===== src/rtl/adder_arbiter.sv =====
// Two requesters time-share one carry-select adder through 1-entry request buffers
// and a round-robin arbiter; each port gets a registered result with a one-cycle valid pulse.

module adder_arbiter_rca #(
  parameter int W = 8
) (
  input  logic [W-1:0] i_a,
  input  logic [W-1:0] i_b,
  input  logic         i_cin,
  output logic [W-1:0] o_sum,
  output logic         o_cout
);
  logic [W:0] w_c;
  assign w_c[0] = i_cin;
  for (genvar i = 0; i < W; i++) begin : g_bit
    assign o_sum[i]  = i_a[i] ^ i_b[i] ^ w_c[i];
    assign w_c[i+1]  = (i_a[i] & i_b[i]) | (w_c[i] & (i_a[i] ^ i_b[i]));
  end
  assign o_cout = w_c[W];
endmodule

module csa_32b_by_rca (
  input  logic [31:0] i_a,
  input  logic [31:0] i_b,
  input  logic        i_cin,
  output logic [31:0] o_sum,
  output logic        o_cout
);
  localparam int BLK = 8;
  localparam int NB  = 32 / BLK;
  logic [NB:0] w_c;
  assign w_c[0] = i_cin;
  for (genvar i = 0; i < NB; i++) begin : g_blk
    if (i == 0) begin : g_lsb
      adder_arbiter_rca #(.W(BLK)) u_rca (
        .i_a(i_a[BLK-1:0]), .i_b(i_b[BLK-1:0]), .i_cin(w_c[0]),
        .o_sum(o_sum[BLK-1:0]), .o_cout(w_c[1]));
    end else begin : g_sel
      // Upper blocks precompute both carry-in cases; the incoming carry only selects.
      logic [BLK-1:0] w_s0, w_s1;
      logic           w_c0, w_c1;
      adder_arbiter_rca #(.W(BLK)) u_rca0 (
        .i_a(i_a[i*BLK +: BLK]), .i_b(i_b[i*BLK +: BLK]), .i_cin(1'b0),
        .o_sum(w_s0), .o_cout(w_c0));
      adder_arbiter_rca #(.W(BLK)) u_rca1 (
        .i_a(i_a[i*BLK +: BLK]), .i_b(i_b[i*BLK +: BLK]), .i_cin(1'b1),
        .o_sum(w_s1), .o_cout(w_c1));
      assign o_sum[i*BLK +: BLK] = w_c[i] ? w_s1 : w_s0;
      assign w_c[i+1]            = w_c[i] ? w_c1 : w_c0;
    end
  end
  assign o_cout = w_c[NB];
endmodule

module adder_arbiter_port #(
  parameter int WIDTH = 32
) (
  input  logic             clock,
  input  logic             reset_n,
  input  logic             i_valid,
  input  logic [WIDTH-1:0] i_a,
  input  logic [WIDTH-1:0] i_b,
  input  logic             i_sub,
  input  logic             i_gnt,
  input  logic [WIDTH-1:0] i_res,
  input  logic             i_cout,
  input  logic             i_ovf,
  output logic             o_ready,
  output logic             o_full,
  output logic [WIDTH-1:0] o_a,
  output logic [WIDTH-1:0] o_b,
  output logic             o_sub,
  output logic             o_rsp_valid,
  output logic [WIDTH-1:0] o_rsp_result,
  output logic             o_rsp_cout,
  output logic             o_rsp_ovf
);
  logic             r_full, r_sub, r_rsp_valid, r_rsp_cout, r_rsp_ovf;
  logic [WIDTH-1:0] r_a, r_b, r_rsp_result;

  always_ff @(posedge clock) begin
    if (!reset_n) begin
      r_full       <= 1'b0;
      r_a          <= '0;
      r_b          <= '0;
      r_sub        <= 1'b0;
      r_rsp_valid  <= 1'b0;
      r_rsp_result <= '0;
      r_rsp_cout   <= 1'b0;
      r_rsp_ovf    <= 1'b0;
    end else begin
      r_rsp_valid <= i_gnt;
      // A full buffer never accepts, so grant and accept are mutually exclusive here.
      if (i_gnt) begin
        r_full       <= 1'b0;
        r_rsp_result <= i_res;
        r_rsp_cout   <= i_cout;
        r_rsp_ovf    <= i_ovf;
      end else if (i_valid && !r_full) begin
        r_full <= 1'b1;
        r_a    <= i_a;
        r_b    <= i_b;
        r_sub  <= i_sub;
      end
    end
  end

  assign o_ready      = ~r_full & reset_n;
  assign o_full       = r_full;
  assign o_a          = r_a;
  assign o_b          = r_b;
  assign o_sub        = r_sub;
  assign o_rsp_valid  = r_rsp_valid;
  assign o_rsp_result = r_rsp_result;
  assign o_rsp_cout   = r_rsp_cout;
  assign o_rsp_ovf    = r_rsp_ovf;
endmodule

module adder_arbiter #(
  parameter int WIDTH = 32  // must stay 32 to match the shared adder
) (
  input  logic             clock,
  input  logic             reset_n,
  input  logic             req0_valid,
  output logic             req0_ready,
  input  logic [WIDTH-1:0] req0_a,
  input  logic [WIDTH-1:0] req0_b,
  input  logic             req0_sub,
  output logic             rsp0_valid,
  output logic [WIDTH-1:0] rsp0_result,
  output logic             rsp0_cout,
  output logic             rsp0_ovf,
  input  logic             req1_valid,
  output logic             req1_ready,
  input  logic [WIDTH-1:0] req1_a,
  input  logic [WIDTH-1:0] req1_b,
  input  logic             req1_sub,
  output logic             rsp1_valid,
  output logic [WIDTH-1:0] rsp1_result,
  output logic             rsp1_cout,
  output logic             rsp1_ovf,
  output logic             busy
);
  localparam int NUM_PORTS = 2;

  logic [NUM_PORTS-1:0]            w_valid, w_sub, w_ready, w_full, w_bsub, w_gnt;
  logic [NUM_PORTS-1:0]            w_rv, w_rco, w_rov;
  logic [NUM_PORTS-1:0][WIDTH-1:0] w_a, w_b, w_ba, w_bb, w_rres;
  logic [WIDTH-1:0]                w_opa, w_bsel, w_opb, w_sum;
  logic                            w_selsub, w_cout, w_ovf;
  logic                            r_ptr;

  assign w_valid = {req1_valid, req0_valid};
  assign w_sub   = {req1_sub, req0_sub};
  assign w_a     = {req1_a, req0_a};
  assign w_b     = {req1_b, req0_b};

  // Contention goes to r_ptr; a lone full buffer always wins.
  assign w_gnt[0] = w_full[0] & (~w_full[1] | ~r_ptr);
  assign w_gnt[1] = w_full[1] & (~w_full[0] |  r_ptr);

  assign w_opa    = w_gnt[1] ? w_ba[1]   : w_ba[0];
  assign w_bsel   = w_gnt[1] ? w_bb[1]   : w_bb[0];
  assign w_selsub = w_gnt[1] ? w_bsub[1] : w_bsub[0];
  assign w_opb    = w_selsub ? ~w_bsel : w_bsel;

  csa_32b_by_rca u_add (
    .i_a(w_opa), .i_b(w_opb), .i_cin(w_selsub), .o_sum(w_sum), .o_cout(w_cout));

  assign w_ovf = (w_opa[WIDTH-1] == w_opb[WIDTH-1]) & (w_sum[WIDTH-1] != w_opa[WIDTH-1]);

  for (genvar k = 0; k < NUM_PORTS; k++) begin : g_port
    adder_arbiter_port #(.WIDTH(WIDTH)) u_port (
      .clock(clock), .reset_n(reset_n),
      .i_valid(w_valid[k]), .i_a(w_a[k]), .i_b(w_b[k]), .i_sub(w_sub[k]),
      .i_gnt(w_gnt[k]), .i_res(w_sum), .i_cout(w_cout), .i_ovf(w_ovf),
      .o_ready(w_ready[k]), .o_full(w_full[k]),
      .o_a(w_ba[k]), .o_b(w_bb[k]), .o_sub(w_bsub[k]),
      .o_rsp_valid(w_rv[k]), .o_rsp_result(w_rres[k]),
      .o_rsp_cout(w_rco[k]), .o_rsp_ovf(w_rov[k]));
  end

  always_ff @(posedge clock) begin
    if (!reset_n)      r_ptr <= 1'b0;
    else if (w_gnt[0]) r_ptr <= 1'b1;
    else if (w_gnt[1]) r_ptr <= 1'b0;
  end

  assign req0_ready  = w_ready[0];
  assign req1_ready  = w_ready[1];
  assign rsp0_valid  = w_rv[0];
  assign rsp1_valid  = w_rv[1];
  assign rsp0_result = w_rres[0];
  assign rsp1_result = w_rres[1];
  assign rsp0_cout   = w_rco[0];
  assign rsp1_cout   = w_rco[1];
  assign rsp0_ovf    = w_rov[0];
  assign rsp1_ovf    = w_rov[1];
  assign busy        = (|w_full) | (|w_rv);
endmodule

===== config.mk =====
export PLATFORM = ihp-sg13g2
export DESIGN_NAME = adder_arbiter
export DESIGN_NICKNAME = d
export VERILOG_FILES = /design/src/rtl/adder_arbiter.sv
export SDC_FILE = /design/constraint.sdc
export NUM_CORES = 1
export LEC_CHECK = 0
export BUFFER_PORTS_ARGS = -buffer_cell sg13g2_buf_2
export CELL_PAD_IN_SITES_DETAIL_PLACEMENT = 0
export CELL_PAD_IN_SITES_GLOBAL_PLACEMENT = 1
export CORE_ASPECT_RATIO = 1.5
export CORE_UTILIZATION = 28
export DETAILED_ROUTE_END_ITERATION = 7
export PLACE_DENSITY_LB_ADDON = 0.05
export SLEW_MARGIN = 40
export SYNTH_ARGS = -nofsm -noshare
export SYNTH_HDL_FRONTEND = slang
export SYNTH_SLANG_ARGS = --single-unit
export TNS_END_PERCENT = 5

===== constraint.sdc =====
create_clock -name clock -period 7.1 [get_ports clock]
set_input_delay 0.71 -clock clock [delete_from_list [all_inputs] [get_ports clock]]
set_output_delay 0.71 -clock clock [all_outputs]
set_load 0.02 [all_outputs]

==> results of run 1 <==
==> cell usage after synthesis (all sizes together) <==
cell    count  area, um2
nand4      18        196
a22oi      14        152
dfrbpq    203       9940
nor2       80        584
nand3b      4       50.8
xnor2      59        856
mux2       24        435
or2         5       45.4
a21oi     221       2010
nand3      58        526
or4         2       29.0
or3         9        114
tiehi       1       7.26
nor4        7       76.2
o21ai      67        608
nand2     222       1610
nor3       35        318
buf       110       1070
xor2       82       1190
a21o        9        114
nand2b    148       1340
and3       11        140
a221oi     11        160
inv        18       99.8
nor2b      13        122
and2       42        381
and4        7        102
==> kinds of logic (layout without fill, tap and decap cells) <==
family | Yosys count | in the layout
and+or+nand+nor | 661 | 661
AOI/OAI and AO/OA | 322 | 322
DFF | 203 | 203
xor gates and xnor gates | 141 | 141
buffers and inverters | 128 | 391
muxes | 24 | 24
other | 1 | 203
==> registers in the layout (all words and copies together) (netlist names) <==
| name | cells |
|---|---|
| g_port.u_port.o_b | 64 |
| g_port.u_port.o_sub | 2 |
| g_port.u_port.o_rsp_cout | 2 |
| g_port.u_port.o_rsp_valid | 2 |
| g_port.u_port.o_rsp_ovf | 2 |
| g_port.u_port.o_a | 64 |
| g_port.u_port.o_full | 2 |
| g_port.u_port.o_rsp_result | 64 |
| r_ptr | 1 |
==> worst max path at each step <==
stage,end,from,slack [ns]
floorplan,g_port[0].u_port.o_rsp_result[31],g_port[0].u_port.o_full,4.79
global placement,g_port[0].u_port.o_rsp_result[31],g_port[0].u_port.o_full,3.77
detailed placement,g_port[0].u_port.o_rsp_result[31],g_port[0].u_port.o_full,3.66
CTS,g_port[0].u_port.o_rsp_result[31],g_port[0].u_port.o_full,3.65
global route,g_port[0].u_port.o_rsp_result[31],g_port[0].u_port.o_full,3.35
finish,g_port[0].u_port.o_rsp_result[31],g_port[0].u_port.o_full,3.61
==> per-stage QoR <==
stage | utilization (%) | cell area (um2) | total power, W | setup slack [ns]
after global routing | 34.2 | 27100 | 0.00335 | 3.35
after floorplan | - | 23800 | 0.00200 | 4.79
after CTS | 34.2 | 27100 | 0.00325 | 3.65
after detailed placement | 32.3 | 25500 | 0.00217 | 3.66
final | 34.2 | 27100 | 0.00322 | 3.61
after global placement | 32.3 | 25500 | 0.00217 | 3.77
==> per-layer routing <==
metal   track usage, %  up-vias  part of all wire (%)
Metal1               -     5864                     -
Metal2            17.0     4867                    50
Metal3            13.0       85                    48
Metal4           0.135        0                   1.3
Metal5               0        -                     0
==> final cells by class <==
type                            instances  area, um2
Timing Repair Buffer                  339       2830
Fill cell                            5297      52000
Tie cell                              203       1470
Multi-Input combinational cell       1148      11200
Inverter                               18       99.8
Sequential cell                       203       9940
Clock buffer                           34       1540
==> critical path: cells and delay by family, from the launching register on <==
| family | cells | cell delay (ns) |
|---|---|---|
| AND/OR/NAND/NOR | 8 | 1.28 |
| buffers and inverters | 4 | 1.01 |
| AO/OA/AOI/OAI | 4 | 0.65 |
| flip-flops | 1 | 0.26 |
| XOR/XNOR | 1 | 0.18 |
==> power by group through the flow <==
stage          sequential (W)  clock (W)  combinational (W)
2_1_floorplan         0.00170          0           0.000304
3_5_place_dp          0.00170          0           0.000472
5_1_grt               0.00170    0.00113           0.000524
3_3_place_gp          0.00170          0           0.000472
4_1_cts               0.00169    0.00109           0.000474
6_report              0.00169    0.00107           0.000465
==> layout by cell type, fill, tap and decap left out, types with 9 or more instances in the layout <==
| cell | instances |
|---|---|
| a21o_1 | 9 |
| a21oi_1 | 220 |
| a221oi_1 | 11 |
| a22oi_1 | 14 |
| and2_1 | 42 |
| and3_1 | 11 |
| buf_1 | 133 |
| buf_16 | 34 |
| buf_2 | 206 |
| dfrbpq_1 | 203 |
| inv_1 | 17 |
| mux2_1 | 24 |
| nand2_1 | 221 |
| nand2b_1 | 148 |
| nand3_1 | 58 |
| nand4_1 | 18 |
| nor2_1 | 79 |
| nor2b_1 | 12 |
| nor3_1 | 35 |
| o21ai_1 | 67 |
| or3_1 | 9 |
| tiehi | 203 |
| xnor2_1 | 59 |
| xor2_1 | 82 |
==> summary.txt, run 1 <==
status = finished, final reports clean
number of setup buffers added after CTS = 0
Achievable Freq = 0.286 GHz
detailed placer's ending HPWL = 48500 um
post-synthesis instance area = 22300 um2
XOR/XNOR Fraction of Synth Area = 9.18%
VDD IR-drop max = 3.05 mV
largest family of logic cells by synthesized area = simple AND/OR/NAND/NOR gates
Die Wd = 265 um
Pleak = 3350 nW
Slowest cell on crit path = nand3_1
post-DR wirelength/cell = 30.0 um
post-synthesis compound-gate area fraction = 13.7%
clk_skew = 0.00628 ns
Metal3 WL = 28100 um
CTS tree = built
critical setup path kind = register to register
Post-Synthesis Cells = 1480
Tot GR Track Use = 7.47%
drt initial violations = 321
vias per inst = 5.56
Well Taps = 0
Power Density = 119 nW/um2
Critical Path AT = 3.63 ns
Clk Latency, worst-skew pair = 0.26 ns
Final nets = 2078
r2r endpoint = g_port[0].u_port.o_rsp_result[31]
Longest Clk Path Bufs = 3
Routed WL = 58400 um
FF-to-FF path depth = 17
mux cell area share after synthesis = 1.95%
CTS H-tree lvls = 2
CTS Root Cell = buf_16
reg2reg setup slack = 3.61 ns
total die area = 101000 um2
max cap viols = 0
CP Capture Type = register
Metal4 Wirelength = 781 um
CTS Buf Count = 31
Core ar. = 79100 um2
CTS sink count = 203
FF+latch count, synth = 203
power share of the combinational group = 14.4%
clock share of power = 33.2%
max-fanout violation count = 0
Flop pwr share = 52.3%
largest net degree at the start of global routing = 9
n_diodes = 0
clk slew on worst S/H paths = 0.03 ns
Seq/Total Area, Yosys = 44.6%
YS warnings = 1
Worst Hold Class = register to register
most used cell, CP = buf_1
Mean Syn Cell Area = 15.1 um2
vias in the first global route = 11866
Hold Fails Final Rpt = 0
largest fanout on the critical path = 8
setup TNS = 0 ns
ratio of cells with drive above 1 in the final layout = 12.6%
final worst path period share = 49.2%
Slew HR = 85.0%
DRT antenna net count = 0
Via Count = 10816
Slew @ Worst Pin = 0.376 ns
Slew Viols, Final = 0
r2r startpoint = g_port[0].u_port.o_full
GRT overflow = 0
Metal2 wire length = 29400 um
Simple-Gate Fraction of Synth Area = 25.3%
die height = 381 um
Critical Path RT = 7.24 ns
CP startpoint kind = register
Net Sw Power = 0.000692 W
gpl congestion = 0.496
# port buffers = 206
number of core rows = 91
endpoints failing setup = 0
Netlist cell types = 36
clock period minus worst slack = 3.49 ns
Hold Slack = 0.294 ns
Initial Util = 28.2%
Placed Instances = 1911
CTS resizes = 0
first-pass GRT wire length = 85600 um
Largest stage delay, worst path = 0.31 ns
Pint = 0.00253 W
count of non-filler cells in the finished layout = 1945
RSZ-0062 raised after global routing = false
io pins = 207
cells along the critical path = nand2b_1, buf_1, nand3_1, nand2_2, buf_1, buf_1, buf_1, xor2_1, nor3_1, nor2_1, o21ai_1, a22oi_1, nand3b_1, a221oi_1, o21ai_1, and3_1, or3_1
worst hold start = g_port[1].u_port.o_rsp_result[11]
# DRC = 0
initial antenna violation count = 0
sw frac = 21.5%
worst hold stages = 2
Hold Path Sink = g_port[1].u_port.o_rsp_result[11]
Layout area overhead = 21.4%
hold_buf cts = 0
drt first pass iters = 4
No activity file was read; power rests on OpenSTA's default activity.
==> run 2: changes to the inputs <==
ABC_AREA = 1   (was not set)
clock period = 3.05 ns   (was 7.1 ns; I/O delays follow)
==> summary.txt, run 2 <==
Post-Synthesis Cells = 1246 (was 1480)
Hold Slack = 0.213 ns (was 0.294 ns)
Critical path origin = r_ptr (was g_port[0].u_port.o_full)
Initial Util = 28.5% (was 28.2%)
Slew HR = 69.2% (was 85.0%)
reg2reg setup slack = -0.86 ns (was 3.61 ns)
mux cell area share after synthesis = 0% (was 1.95%)
pre-CTS setup slack = -0.916 ns (was 3.66 ns)
Synth top area share = 52.6% (was 44.6%)
GRT overflow = 0 (unchanged)
FF+latch count, synth = 203 (unchanged)
Post-synth top flop = dfrbpq_1 (unchanged)
Simple-Gate Fraction of Synth Area = 12.7% (was 25.3%)
largest fanout on the critical path = 8 (unchanged)
Mean Syn Cell Area = 15.2 um2 (was 15.1 um2)
most common cell after layout, fill and taps aside = o21ai_1 (was nand2_1)
r2r endpoint = g_port[1].u_port.o_rsp_result[30] (was g_port[0].u_port.o_rsp_result[31])
max cap viols = 0 (unchanged)
Slew @ Worst Pin = 0.771 ns (was 0.376 ns)
drt first pass iters = 4 (unchanged)
status = finished, violations left (was finished, final reports clean)
first-pass GRT wire length = 67800 um (was 85600 um)
critical setup path kind = register to register (unchanged)
RSZ-0062 raised after global routing = true (was false)
n_diodes = 0 (unchanged)
top-count cell post-synth = o21ai_1 (was nand2_1)
YS warnings = 1 (unchanged)
post-synthesis instance area = 18900 um2 (was 22300 um2)
setup TNS = -19.09 ns (was 0 ns)
clk_skew = 0.00635 ns (was 0.00628 ns)
CTS tree = built (unchanged)
Critical Path AT = 4.03 ns (was 3.63 ns)
largest net degree at the start of global routing = 9 (unchanged)
Bufs and invs on worst path = 4 (unchanged)
Seq/Total Area, Yosys = 52.6% (was 44.6%)
Routed WL = 45500 um (was 58400 um)
Hold Fails Final Rpt = 0 (unchanged)
CTS Root Cell = buf_16 (unchanged)
worst hold start = req0_b[3] (was g_port[1].u_port.o_rsp_result[11])
clock period minus worst slack = 3.91 ns (was 3.49 ns)
Pleak = 2670 nW (was 3350 nW)
post-synthesis compound-gate area fraction = 19.0% (was 13.7%)
most used cell, CP = nand2_2 (was buf_1)
FF-to-FF path depth = 61 (was 17)
VDD IR-drop max = 4.14 mV (was 3.05 mV)
final worst path period share = 128% (was 49.2%)
Clk Latency, worst-skew pair = 0.26 ns (about the same)
top cells by area, synth = dfrbpq_1 53%, o21ai_1 12%, a21oi_1 6.7% (was dfrbpq_1 45%, a21oi_1 9.0%, nand2_1 7.2%)
setup ws final = -0.861 ns (was 3.61 ns)
# DRC = 0 (unchanged)
CP startpoint kind = register (unchanged)
Worst setup endpoint = g_port[1].u_port.o_rsp_result[30] (was g_port[0].u_port.o_rsp_result[31])
worst hold stages = 3 (was 2)
clk slew on worst S/H paths = 0.03 ns (about the same)
CTS H-tree lvls = 2 (unchanged)
CP Capture Type = register (unchanged)
ratio of cells with drive above 1 in the final layout = 17.5% (was 12.6%)
largest family of logic cells by synthesized area = compound AO/OA/AOI/OAI gates (was simple AND/OR/NAND/NOR gates)
Core ar. = 66400 um2 (was 79100 um2)
Longest Clk Path Bufs = 3 (unchanged)
Worst path depth = 61 (was 17)
final core utilization = 38.1% (was 34.2%)
CTS sink count = 203 (unchanged)
Achievable Freq = 0.256 GHz (was 0.286 GHz)
Slowest cell on crit path = dfrbpq_1 (was nand3_1)
initial antenna violation count = 0 (unchanged)
Critical Path RT = 3.17 ns (was 7.24 ns)
Well Taps = 0 (unchanged)
detailed placer's ending HPWL = 36200 um (was 48500 um)
vias per inst = 4.78 (was 5.56)
Layout area overhead = 33.7% (was 21.4%)
commonest cells after routing, fill and taps aside = 257 x o21ai_1, 245 x buf_1, 219 x buf_2, 205 x inv_1, 203 x tiehi (was 221 x nand2_1, 220 x a21oi_1, 206 x buf_2, 203 x dfrbpq_1, 203 x tiehi)
Largest stage delay, worst path = 0.18 ns (was 0.31 ns)
Final nets = 2008 (was 2078)
family with the most delay on the worst path = simple AND/OR/NAND/NOR gates (unchanged)
Worst Hold Class = input pin to register (was register to register)
number of core rows = 83 (was 91)
Die Wd = 247 um (was 265 um)
gpl congestion = 0.514 (was 0.496)
vias in the first global route = 9818 (was 11866)
max-fanout violation count = 0 (unchanged)
r2r startpoint = r_ptr (was g_port[0].u_port.o_full)
Slew Viols, Final = 0 (unchanged)
drt initial violations = 190 (was 321)
violated checks = negative setup slack
post-DR wirelength/cell = 24.3 um (was 30.0 um)
Tot GR Track Use = 6.82% (was 7.47%)
top cells by count, synth = 257 x o21ai_1, 205 x inv_1, 203 x dfrbpq_1, 139 x a21oi_1, 100 x nand2_1 (was 221 x nand2_1, 220 x a21oi_1, 203 x dfrbpq_1, 148 x nand2b_1, 82 x xor2_1)
# port buffers = 206 (unchanged)
DRT antenna net count = 0 (unchanged)
Via Count = 8968 (was 10816)
Netlist cell types = 19 (was 36)
XOR/XNOR Fraction of Synth Area = 6.45% (was 9.18%)
total die area = 87400 um2 (was 101000 um2)
Power Density = 321 nW/um2 (was 119 nW/um2)
endpoints failing setup = 26 (was 0)
largest area contributor in the netlist = dfrbpq_1 (unchanged)
overall power = 0.00812 W (was 0.00322 W)
io pins = 207 (unchanged)
CTS Buf Count = 31 (unchanged)
die height = 353 um (was 381 um)
[run 2: logic make-up (layout without fill, tap and decap cells)]
| kind of cell | count (synthesis) | count (layout) |
|---|---|---|
| buffers and inverters | 286 | 713 |
| xor gates and xnor gates | 84 | 84 |
| other | 1 | 203 |
| and+or+nand+nor | 276 | 276 |
| AOI/OAI and AO/OA | 396 | 396 |
| DFF | 203 | 203 |
[run 2: what timing repair did]
item	in CTS	in global routing
hold buffers	0	0
setup buffers	49	10
endpoints found under the setup margin	25	32
pin swaps	7	18
gates resized for setup	9	20
[run 2: per-layer routing]
metal	vias up	GRT usage, %	wire (um)	share of wire, %
Metal4	0	0	58	0.13
Metal2	3780	15.0	22500	49
Metal3	16	12.4	22900	50
Metal5	-	0	0	0
Metal1	5172	-	-	-
[run 2: per-stage QoR]
step / instance area, um2 / std cells
after CTS: 25200 / 1870
after floorplan: 20400 / 1448
after detailed placement: 23200 / 1787
final: 25300 / 1875
after global placement: 23200 / 1787
after global routing: 25300 / 1875
[run 2: cell type report]
| type | count | area [um2] |
|---|---|---|
| clock buffer | 34 | 1540 |
| fill | 4447 | 41100 |
| inverter | 207 | 1130 |
| multi-input combinational | 756 | 7270 |
| sequential | 203 | 9950 |
| tie | 203 | 1470 |
| timing repair buffer | 472 | 3920 |
[run 2: worst min-delay path by stage]
| stage | to | slack, ns |
|---|---|---|
| 2_1_floorplan | r_ptr | 0.29 |
| 3_3_place_gp | g_port[0].u_port.o_rsp_result[6] | 0.29 |
| 3_5_place_dp | g_port[1].u_port.o_rsp_result[17] | 0.29 |
| 4_1_cts | g_port[0].u_port.o_b[11] | 0.17 |
| 5_1_grt | g_port[1].u_port.o_a[13] | 0.17 |
| 6_report | g_port[0].u_port.o_b[3] | 0.21 |
[run 2: report_power, final]
| group | switching [W] | internal (W) |
|---|---|---|
| clock | 0.000846 | 0.00162 |
| sequential | 0.0000924 | 0.00397 |
| combinational | 0.000917 | 0.000672 |
| total | 0.00186 | 0.00626 |
[run 2: worst min-delay path: stages]
cell and delay (ns):
buf_2 0.06, inv_1 0.03, a21oi_1 0.04
==> run 3: changes to the inputs <==
CORE_UTILIZATION = 40   (was 28)
==> summary.txt, run 3 (synthesis results as in run 2) <==
io pins = 207 (unchanged)
Final nets = 2031 (was 2008)
Layout area overhead = 33.8% (was 33.7%)
drt initial violations = 429 (was 190)
CTS Root Cell = buf_8 (was buf_16)
Longest Clk Path Bufs = 3 (unchanged)
count of non-filler cells in the finished layout = 1898 (was 1875)
VDD IR-drop max = 5.28 mV (was 4.14 mV)
Via Count = 9302 (was 8968)
final core utilization = 54.0% (was 38.1%)
final worst path period share = 130% (was 128%)
# port buffers = 206 (unchanged)
Bufs and invs on worst path = 3 (was 4)
CP Capture Type = register (unchanged)
max cap viols = 0 (unchanged)
CTS H-tree lvls = 2 (unchanged)
Critical Path RT = 3.24 ns (was 3.17 ns)
largest net degree at the start of global routing = 9 (unchanged)
Die Wd = 213 um (was 247 um)
family with the most delay on the worst path = simple AND/OR/NAND/NOR gates (unchanged)
largest fanout on the critical path = 7 (was 8)
clock period minus worst slack = 3.98 ns (was 3.91 ns)
Slew Viols, Final = 0 (unchanged)
critical setup path kind = register to register (unchanged)
clk slew on worst S/H paths = 0.03 ns (about the same)
post-DR wirelength/cell = 22.0 um (was 24.3 um)
# DRC = 0 (unchanged)
Worst Hold Class = input pin to register (unchanged)
first-pass GRT wire length = 64100 um (was 67800 um)
Largest stage delay, worst path = 0.18 ns (about the same)
Achievable Freq = 0.252 GHz (was 0.256 GHz)
multi-input logic area = 7250 um2 (was 7270 um2)
CP startpoint kind = register (unchanged)
vias in the first global route = 9894 (was 9818)
vias per inst = 4.90 (was 4.78)
Pleak = 1460 nW (was 2670 nW)
CTS sink count = 203 (unchanged)
DRT antenna net count = 0 (unchanged)
FILL cells = 2831 (was 4447)
Clk Latency, worst-skew pair = 0.31 ns (was 0.26 ns)
drt first pass iters = 5 (was 4)
commonest cells after routing, fill and taps aside = 260 x buf_1, 257 x o21ai_1, 231 x buf_2, 205 x inv_1 (was 257 x o21ai_1, 245 x buf_1, 219 x buf_2, 205 x inv_1, 203 x tiehi)
setup ws final = -0.925 ns (was -0.861 ns)
RSZ-0062 raised after global routing = true (unchanged)
initial antenna violation count = 0 (unchanged)
Slowest cell on crit path = dfrbpq_1 (unchanged)
clk_skew = 0.0101 ns (was 0.00635 ns)
gpl congestion = 0.514 (about the same)
Well Taps = 0 (unchanged)
number of core rows = 70 (was 83)
max-fanout violation count = 0 (unchanged)
GRT overflow = 0 (unchanged)
Initial Util = 40.4% (was 28.5%)
Core ar. = 46900 um2 (was 66400 um2)
Tot GR Track Use = 8.67% (was 6.82%)
Slew HR = 81.7% (was 69.2%)
setup TNS = -20.06 ns (was -19.09 ns)
Metal3 WL = 18600 um (was 22900 um)
total die area = 64100 um2 (was 87400 um2)
Power Density = 315 nW/um2 (was 321 nW/um2)
Reg area = 9940 um2 (was 9950 um2)
endpoints failing setup = 30 (was 26)
most common cell after layout, fill and taps aside = buf_1 (was o21ai_1)
Placed Instances = 1789 (was 1787)
Hold Fails Final Rpt = 0 (unchanged)
ratio of cells with drive above 1 in the final layout = 17.4% (was 17.5%)
detailed placer's ending HPWL = 32700 um (was 36200 um)
violated checks = negative setup slack (unchanged)
most used cell, CP = nand2_2 (unchanged)
Metal2 wire length = 22200 um (was 22500 um)
die height = 301 um (was 353 um)
Routed WL = 41700 um (was 45500 um)
CTS tree = built (unchanged)
CTS Buf Count = 31 (unchanged)
n_diodes = 0 (unchanged)
status = finished, violations left (unchanged)
Metal4 Wirelength = 864 um (was 58 um)
Critical Path AT = 4.16 ns (was 4.03 ns)
Slew @ Worst Pin = 0.458 ns (was 0.771 ns)
pre-CTS setup slack = -0.834 ns (was -0.916 ns)
==> run 3: timing repair <==
item / CTS / global route
endpoints found under the hold margin: 0 / 0
pin swaps: 9 / 17
setup buffers: 77 / 9
setup endpoints to repair: 28 / 37
gates resized for setup: 3 / 28
hold buffers: 0 / 0
cloned: 0 / 0
==> run 3: where the power goes <==
| group | switching [W] | internal (W) | total (W) |
|---|---|---|---|
| Sequential | 0.0000923 | 0.00397 | 0.00406 |
| Clock | 0.000794 | 0.00149 | 0.00229 |
| Combinational | 0.000913 | 0.000705 | 0.00162 |
| Total | 0.00180 | 0.00616 | 0.00796 |
==> run 3: cell type report <==
type,instances,share of cell area (%)
Inverter,207,4.47
Multi-Input combinational cell,756,28.7
Sequential cell,203,39.3
Tie cell,203,5.82
Clock buffer,34,5.66
Timing Repair Buffer,495,16.1
==> run 3: worst paths after layout <==
check                               endpoint  slack (ns)  cells past startpoint                       start
hold reg to reg   g_port[1].u_port.o_rsp_ovf        0.29                      2  g_port[1].u_port.o_rsp_ovf
setup / recovery  g_port[1].u_port.o_rsp_ovf       -0.93                     61                       r_ptr
setup reg to reg  g_port[1].u_port.o_rsp_ovf       -0.93                     61                       r_ptr
hold / removal       g_port[1].u_port.o_b[7]        0.16                      3                   req1_b[7]
==> run 3: worst register-to-register path: cells and delay by family, from the launching register on <==
kind	cells	stage delay, ns
AO/OA/AOI/OAI	3	0.34
AND/OR/NAND/NOR	55	3.11
flip-flops	1	0.18
buffers and inverters	3	0.24
==> run 3: metrics by stage <==
step | cell area, um2 | hold WS (ns) | power, W
after CTS | 25200 | 0.130 | 0.00798
final | 25300 | 0.157 | 0.00796
after detailed placement | 23200 | 0.283 | 0.00556
after global routing | 25300 | 0.123 | 0.00832
after floorplan | 20400 | 0.290 | 0.00499
after global placement | 23200 | 0.286 | 0.00554
==> run 3: metal layers <==
metal / share of wire, % / GRT usage [%]
Metal5: 0 / 0
Metal4: 2.1 / 0.0966
Metal3: 45 / 14.1
Metal2: 53 / 21.2
